--- config.mk ---
export PLATFORM = asap7
export DESIGN_NAME = score_keeper_flat
export DESIGN_NICKNAME = d
export VERILOG_FILES = /design/src/rtl/score_keeper_if.sv /design/src/rtl/score_keeper.sv /design/src/flat_wrapper.sv
export SDC_FILE = /design/constraint.sdc
export NUM_CORES = 1
export LEC_CHECK = 0
export BUFFER_PORTS_ARGS = -buffer_cell BUFx2_ASAP7_75t_R
export CORE_MARGIN = 2
export CORE_UTILIZATION = 47
export CORNER = BC
export DETAILED_ROUTE_END_ITERATION = 6
export GPL_ROUTABILITY_DRIVEN = 0
export GPL_TIMING_DRIVEN = 0
export PLACE_DENSITY = 0.68
export SLEW_MARGIN = 25
export SYNTH_ARGS = -nofsm -noshare
export SYNTH_HDL_FRONTEND = slang
export SYNTH_SLANG_ARGS = --single-unit
export TNS_END_PERCENT = 50
--- constraint.sdc ---
# times in ps, capacitances in fF
create_clock -name clk -period 1454 [get_ports clk]
set_input_delay 145.4 -clock clk [delete_from_list [all_inputs] [get_ports clk]]
set_output_delay 145.4 -clock clk [all_outputs]
set_load 2 [all_outputs]
--- src/rtl/score_keeper_if.sv ---
// Event and display bus between the collision logic, the score keeper and the display stage.
// master drives gameplay pulses and observes scores; slave is the score keeper itself.
interface score_keeper_if;
    logic        start;
    logic        brick_hit;
    logic [2:0]  brick_row;
    logic        paddle_hit;
    logic        ball_lost;
    logic [13:0] current_score;
    logic [13:0] high_score;
    logic [1:0]  lives;
    logic [2:0]  combo;
    logic        playing;
    logic        game_over;

    modport master (
        output start, brick_hit, brick_row, paddle_hit, ball_lost,
        input  current_score, high_score, lives, combo, playing, game_over
    );

    modport slave (
        input  start, brick_hit, brick_row, paddle_hit, ball_lost,
        output current_score, high_score, lives, combo, playing, game_over
    );
endinterface

--- src/rtl/score_keeper.sv ---
// Breakout scoring: running score, session high score, lives and hit-combo multiplier.
// All outputs come straight from registers; every event is applied on the edge that samples it.
module score_keeper #(
    parameter int MAX_SCORE   = 9999,
    parameter int START_LIVES = 3,
    parameter int COMBO_MAX   = 4
) (
    input  logic          clk,
    input  logic          rst_n,
    score_keeper_if.slave bus
);

    localparam logic [1:0]  ST_IDLE = 2'd0;
    localparam logic [1:0]  ST_PLAY = 2'd1;
    localparam logic [1:0]  ST_OVER = 2'd2;

    localparam logic [13:0] C_MAX_SCORE = 14'(MAX_SCORE);
    localparam logic [1:0]  C_LIVES     = 2'(START_LIVES);
    localparam logic [2:0]  C_COMBO_MAX = 3'(COMBO_MAX);

    logic [1:0]  r_state;
    logic [13:0] r_score;
    logic [13:0] r_high;
    logic [1:0]  r_lives;
    logic [2:0]  r_combo;
    logic        r_playing;
    logic        r_game_over;

    logic [2:0]  w_points;
    logic [5:0]  w_award;
    logic [14:0] w_sum;
    logic [13:0] w_brick_score;
    logic [13:0] w_new_score;
    logic [13:0] w_new_high;
    logic [2:0]  w_new_combo;
    logic        w_start_game;

    function automatic logic [2:0] row_points(input logic [2:0] row);
        logic [2:0] pts;
        case (row[2:1])
            2'd0:    pts = 3'd7;
            2'd1:    pts = 3'd5;
            2'd2:    pts = 3'd3;
            default: pts = 3'd1;
        endcase
        return pts;
    endfunction

    // Next-value arithmetic for score, high score and combo while playing.
    always_comb begin
        w_points = row_points(bus.brick_row);
        w_award  = {3'b000, w_points} * {3'b000, r_combo};
        w_sum    = {1'b0, r_score} + {9'd0, w_award};
        if (w_sum > {1'b0, C_MAX_SCORE}) begin
            w_brick_score = C_MAX_SCORE;
        end else begin
            w_brick_score = w_sum[13:0];
        end
        if (bus.brick_hit) begin
            w_new_score = w_brick_score;
        end else begin
            w_new_score = r_score;
        end
        // High score compares against the score including a same-cycle brick.
        if (w_new_score > r_high) begin
            w_new_high = w_new_score;
        end else begin
            w_new_high = r_high;
        end
        if (bus.paddle_hit || bus.ball_lost) begin
            w_new_combo = 3'd1;
        end else if (bus.brick_hit) begin
            if (r_combo >= C_COMBO_MAX) begin
                w_new_combo = C_COMBO_MAX;
            end else begin
                w_new_combo = r_combo + 3'd1;
            end
        end else begin
            w_new_combo = r_combo;
        end
        w_start_game = bus.start && (r_state != ST_PLAY);
    end

    // Game FSM and all score/lives/combo registers.
    always_ff @(posedge clk) begin
        if (!rst_n) begin
            r_state     <= ST_IDLE;
            r_score     <= 14'd0;
            r_high      <= 14'd0;
            r_lives     <= C_LIVES;
            r_combo     <= 3'd1;
            r_playing   <= 1'b0;
            r_game_over <= 1'b0;
        end else begin
            case (r_state)
                ST_IDLE, ST_OVER: begin
                    if (w_start_game) begin
                        r_state     <= ST_PLAY;
                        r_score     <= 14'd0;
                        r_lives     <= C_LIVES;
                        r_combo     <= 3'd1;
                        r_playing   <= 1'b1;
                        r_game_over <= 1'b0;
                    end else begin
                        r_state     <= r_state;
                    end
                end
                ST_PLAY: begin
                    r_score <= w_new_score;
                    r_combo <= w_new_combo;
                    if (bus.ball_lost) begin
                        r_lives <= r_lives - 2'd1;
                        if (r_lives == 2'd1) begin
                            r_state     <= ST_OVER;
                            r_high      <= w_new_high;
                            r_playing   <= 1'b0;
                            r_game_over <= 1'b1;
                        end else begin
                            r_state     <= ST_PLAY;
                        end
                    end else begin
                        r_lives <= r_lives;
                    end
                end
                default: begin
                    r_state     <= ST_IDLE;
                    r_playing   <= 1'b0;
                    r_game_over <= 1'b0;
                end
            endcase
        end
    end

    assign bus.current_score = r_score;
    assign bus.high_score    = r_high;
    assign bus.lives         = r_lives;
    assign bus.combo         = r_combo;
    assign bus.playing       = r_playing;
    assign bus.game_over     = r_game_over;

endmodule

--- src/flat_wrapper.sv ---
// flat-port wrapper written by rule: the top's interface ports become plain ports
module score_keeper_flat 
#(
    parameter int MAX_SCORE   = 9999,
    parameter int START_LIVES = 3,
    parameter int COMBO_MAX   = 4
)
  (clk, rst_n, bus_start, bus_brick_hit, bus_brick_row, bus_paddle_hit, bus_ball_lost, bus_current_score, bus_high_score, bus_lives, bus_combo, bus_playing, bus_game_over);
  score_keeper_if bus_i ();
  input  logic clk;
  input  logic rst_n;
  input wire logic [$bits(bus_i.start)-1:0] bus_start;
  input wire logic [$bits(bus_i.brick_hit)-1:0] bus_brick_hit;
  input wire logic [$bits(bus_i.brick_row)-1:0] bus_brick_row;
  input wire logic [$bits(bus_i.paddle_hit)-1:0] bus_paddle_hit;
  input wire logic [$bits(bus_i.ball_lost)-1:0] bus_ball_lost;
  output wire logic [$bits(bus_i.current_score)-1:0] bus_current_score;
  output wire logic [$bits(bus_i.high_score)-1:0] bus_high_score;
  output wire logic [$bits(bus_i.lives)-1:0] bus_lives;
  output wire logic [$bits(bus_i.combo)-1:0] bus_combo;
  output wire logic [$bits(bus_i.playing)-1:0] bus_playing;
  output wire logic [$bits(bus_i.game_over)-1:0] bus_game_over;
  assign bus_i.start = bus_start;
  assign bus_i.brick_hit = bus_brick_hit;
  assign bus_i.brick_row = bus_brick_row;
  assign bus_i.paddle_hit = bus_paddle_hit;
  assign bus_i.ball_lost = bus_ball_lost;
  assign bus_current_score = bus_i.current_score;
  assign bus_high_score = bus_i.high_score;
  assign bus_lives = bus_i.lives;
  assign bus_combo = bus_i.combo;
  assign bus_playing = bus_i.playing;
  assign bus_game_over = bus_i.game_over;
  score_keeper #(.MAX_SCORE(MAX_SCORE), .START_LIVES(START_LIVES), .COMBO_MAX(COMBO_MAX)) u_core (.clk(clk), .rst_n(rst_n), .bus(bus_i));
endmodule
### Word level (Yosys, flattened, before mapping)

Cells that the tools add are included.

| operators by class | value |
|---|---|
| $add $sub $neg | 3 |
| multipliers | 1 |
| magnitude comparators | 3 |
| equality and inequality tests | 10 |
| mux-type cells | 25 |
| reductions and logical operators | 12 |

Operators with widths:

| kind | count |
|---|---|
| $mux 14 | 3 |
| $pmux 14 s2 | 1 |
| $add 14x6->15 | 1 |
| $gt 15x14->1 const B | 1 |
| $gt 14x14->1 | 1 |
| $mux 3 | 4 |
| $mux 2 | 5 |
| $pmux 3 s3 | 1 |
| $reduce_and 3->1 | 3 |
| $pmux 2 s2 | 2 |
| $eq 2x1->1 const B | 3 |
| $mul 3x3->6 | 1 |
| $mux 1 | 6 |
| $ne 2x1->1 const B | 3 |
| $pmux 3 s2 | 1 |
| $eq 2x2->1 const B | 2 |
| $logic_not 2->1 | 2 |
| $pmux 1 s2 | 2 |
| $reduce_and 2->1 | 2 |
| $reduce_and 4->1 | 1 |
| $add 3x1->3 const B | 1 |
| $ge 3x3->1 const B | 1 |
| $ne 3x2->1 const B | 1 |
| $ne 2x2->1 const B | 1 |
| 5 further kinds | 5 |

| storage, ports and cells | value |
|---|---|
| register bits after elaboration | 37 |
| input port bits | 9 |
| output and inout port bits | 35 |

### Logic depth before layout (Yosys ltp)

| depth | value |
|---|---|
| depth after elaboration | 9 |
| depth in mapped cells | 18 |

### Worst setup path after synthesis

No wires, ideal clock.

| timing | value |
|---|---|
| path type | input to register |
| start | input bus_brick_row[1] |
| end | register u_core.r_high[10], in the netlist u_core.bus.high_score[10] |
| arrival | 619.5 ps |
| data required time | 1,447.0 ps |
| slack | 827.4 ps |
| stages on the path | 17 |
| cells stage by stage | BUFx6f -> OR2x4 -> FAx1 -> FAx1 -> OR2x4 -> OA211x2 -> AO211x2 -> AO21x2 -> AOI22x1 -> AO211x2 -> AOI21x1 -> OR5x1 -> OR4x1 -> AO21x2 -> AO21x1 -> BUFx6f -> AO21x2 |

| between the ends | value |
|---|---|
| cells in the longest elaborated chain, start to end | 9 |

Ends and longest elaborated chain:

| what | RTL line | RTL |
|---|---|---|
| start, declared | flat_wrapper.sv:14 | `input wire logic [$bits(bus_i.brick_row)-1:0] bus_brick_row;` |
| $eq 2x2->1, or another cell as far along | score_keeper.sv:40 | `case (row[2:1])` |
| $pmux 3 s3 * | score_keeper.sv:40 |  |
| $mul 3x3->6 * | score_keeper.sv:52 | `w_award = {3'b000, w_points} * {3'b000, r_combo};` |
| $add 14x6->15 * | score_keeper.sv:53 | `w_sum = {1'b0, r_score} + {9'd0, w_award};` |
| $gt 15x14->1 | score_keeper.sv:54 | `if (w_sum > {1'b0, C_MAX_SCORE}) begin` |
| $mux 14 * | score_keeper.sv:54 |  |
| $mux 14 * | score_keeper.sv:59 | `if (bus.brick_hit) begin` |
| $gt 14x14->1 | score_keeper.sv:65 | `if (w_new_score > r_high) begin` |
| $reduce_and 4->1 (no line) | - |  |
| end signal, assigned | score_keeper.sv:115 | `r_high <= w_new_high;` |
| end, declared | score_keeper.sv:23 | `logic [13:0] r_high;` |

Mark *: on every way between the ends. The rest lies on a longest branch, timed or not.
A chain may end at the register's enable or synchronous reset.

### Worst setup path after layout

| timing | value |
|---|---|
| start | input bus_brick_row[1] |
| end | register u_core.r_high[5], in the netlist u_core.bus.high_score[5] |

Same word-level chain as after synthesis.

==> reports/metrics.yaml <==
dr_wl_m3_um: 559
hold_violations: 0
cp_data_arrival_time_ps: 654
synthArstFlopShare_pct: 0
cts_setup_buffers: 0
cts_hold_buf: 0
fmax_mhz: 1600
worst-path-stages: 17
gr-total-overflow: 0
cp_top_family: "compound AO/OA/AOI/OAI gates"
htreeDepth: 2
reg2reg_slack_ps: 873
grt_max_degree: 14
post-route-period-util_pct: 43.0
p_per_area_nw_per_um2: 1480
cp-end-kind: "flop"
synth_area_leaders: "DFFHQNx1 22%, XNOR2x2 8.4%, AO211x2 5.1%"
cts_root_buf: "BUFx2"
clk_path_buf_depth: 2
cp-start-kind: "input pin"
firstDrtPassIters: 2
clk_transition_reported_paths_ps: 29
synth.ff_latch_count: 37
diodes: 0
crit_type: "input pin to flop"
dp_hpwl_um: 904
final_max_slew_viol_count: 0
multi_input_area_um2: 35.1
top_layer_used: "M5"
grt_pass1_wl_um: 1770
cts_tree: "done"
reg2reg_to: "u_core.bus.high_score[5]$_SDFFE_PN0P_"
finalCriticalPeriod_ps: 626
syn_area_per_cell_um2: 0.125
crit_buf_inv: 2
synth_largest_area_cell: "DFFHQNx1"
dpl_cell_area_um2: 55.0
max-cap-violations: 0
syn_to_final_growth_pct: 11.4
grt_usage_pct: 6.47
hp-class: "flop to flop"
slowest_stage: "FAx1"
rsz0062_at_grt: "false"
synthDominantCellAreaShare_pct: 21.6
critPathMaxFanout: 10
crit_start: "bus_brick_row[1]"
clock_latency_ps: 43
cts_resized: 0
yosys_most_used_dff: "DFFHQNx1"
nets: 458
pin_count: 44
m4_length_um: 92
power_leakage_uw: 0.0402
drtIter0Drc: 104
finalWirelength_um: 1110
crit_end: "u_core.bus.high_score[5]$_SDFFE_PN0P_"
die_area_um2: 205
wl_per_cell_um: 2.13
peakVddDrop_mv: 0.502
viasPerCell: 7.34
initial_core_util_pct: 48.9
setup_viol: 0
slew_headroom_pct: 70.1
seq_area_frac_synth_pct: 21.6
die_y_um: 14.3
totalPowerFinal_uw: 82.2
post-route-drc-count: 0
fill_cells: 571
clock_sinks: 37
fp.dieW_um: 14.3
num_rows: 37
fin_area_um2: 55.6
yosysMostFrequentCell: "INVx1"
max_stage_delay_ps: 86
m2_length_um: 435
reg2reg_from: "u_core.bus.combo[0]$_SDFFE_PN1P_"
fin_setup_tns_ps: 0
yosys_warnings: 1
num_vias: 3817
syn_area_um2: 49.9
ff_latch_area_um2: 10.8
io_buffers: 40
synth_common_cells: "45 x INVx1, 37 x DFFHQNx1, 26 x XNOR2x2"
cts_buffers: 5
status: "finished clean"
synthesis.nets: 411
ff2ff_path_depth: 17
ys_types: 44
drive_gt1_share_pct: 48.0
grt_pass1_vias: 3491
syn_inst: 398
fin_skew_ps: 5.63
crit_path_cell_trace: "BUFx6f > OR2x4 > FAx1 > FAx1 > OR2x4 > OA211x2 > AO211x2 > AO21x2 > AOI22x1 > AO211x2 > AOI21x1 > OR5x1 > OR4x1 > AO21x2 > AO21x1 > BUFx6f > AOI211x1"
cp.required_ps: 1483
tightest_slew_ps: 95.8
core_area_um2: 102
postRouteAntennaNets: 0
logic make-up (layout without fill, tap and decap cells):
family	after synthesis	in the layout	share of synthesized area, %
AOI/OAI and AO/OA	137	137	35.1
xor gates and xnor gates	29	29	9.38
adders and majority gates	9	9	2.95
buffers and inverters	66	114	8.07
DFF	37	37	21.6
and+or+nand+nor	120	120	22.8
worst register-to-register path: stages, from the launching register on:
cell and delay, ps:
DFFHQNx1 54, BUFx6f 23, OR2x2 20, FAx1 26
FAx1 86, OR2x4 42, OA211x2 33, AO211x2 28
AO21x2 29, AOI22x1 33, AO211x2 36, AOI21x1 12
OR5x1 35, OR4x1 34, AO21x2 29, AO21x1 20
BUFx6f 16, AOI211x1 14
sequential cells by signal (all words and copies together), names as in the netlist:
name / cells
u_core.bus.high_score: 14
u_core.bus.lives: 2
u_core.bus.current_score: 14
u_core.bus.game_over: 1
u_core.bus.playing: 1
u_core.r_state: 2
u_core.bus.combo: 3
per-stage QoR:
step / hold slack, ps / util (%) / setup slack [ps] / cells
2_1_floorplan: 34.5 / - / 827 / 398
3_3_place_gp: 35.6 / 53.9 / 795 / 512
3_5_place_dp: 36.0 / 53.9 / 790 / 512
4_1_cts: 37.1 / 54.5 / 833 / 520
5_1_grt: 38.8 / 54.5 / 816 / 520
6_report: 37.6 / 54.5 / 828 / 520
final cells by class:
class | count | share of cell area, %
tap | 74 | 3.88
multi-input combinational | 295 | 63.1
clock inverter | 3 | 0.472
sequential | 37 | 19.4
buffer | 18 | 3.38
inverter | 48 | 3.86
clock buffer | 5 | 0.656
timing repair buffer | 40 | 5.25
placed cells by master (no fill, tap or decap), types with 5 or more instances in the layout:
cell,instances
AO21x1,24
INVx1,45
OA21x2,20
DFFHQNx1,37
AOI211x1,7
AOI21x1,8
AO211x2,11
OAI21x1,7
OA211x2,19
AO21x2,10
OAI22x1,11
AND2x2,25
NAND2x1,20
OR3x1,14
OR2x4,5
NOR2x1,16
AND3x1,13
MAJx2,5
AO32x1,6
XNOR2x2,26
OR2x2,9
BUFx2,56
BUFx6f,5
worst min path at each step:
stage / from / end / slack (ps) / cells after the start
after floorplan: u_core.bus.current_score[3]$_SDFFE_PN0P_ / u_core.bus.current_score[3]$_SDFFE_PN0P_ / 34 / 1
after global placement: u_core.bus.current_score[3]$_SDFFE_PN0P_ / u_core.bus.current_score[3]$_SDFFE_PN0P_ / 36 / 1
after detailed placement: u_core.bus.current_score[3]$_SDFFE_PN0P_ / u_core.bus.current_score[3]$_SDFFE_PN0P_ / 36 / 1
after CTS: u_core.bus.current_score[3]$_SDFFE_PN0P_ / u_core.bus.current_score[3]$_SDFFE_PN0P_ / 37 / 1
after global routing: u_core.bus.current_score[3]$_SDFFE_PN0P_ / u_core.bus.current_score[3]$_SDFFE_PN0P_ / 39 / 1
final: u_core.bus.current_score[3]$_SDFFE_PN0P_ / u_core.bus.current_score[3]$_SDFFE_PN0P_ / 38 / 1
routing by layer:
metal	global-route usage [%]	vias up
M7	0	-
M6	0	0
M5	1.07	0
M4	1.97	25
M3	13.4	193
M2	14.7	2109
M1	-	1490
report_power, final:
part           internal (uW)  switching, uW  total (uW)
clock                   6.19           15.6        21.8
combinational           8.97           12.0        21.0
sequential              38.9          0.499        39.4
total                   54.1           28.1        82.2
No activity file was read; power rests on OpenSTA's default activity.
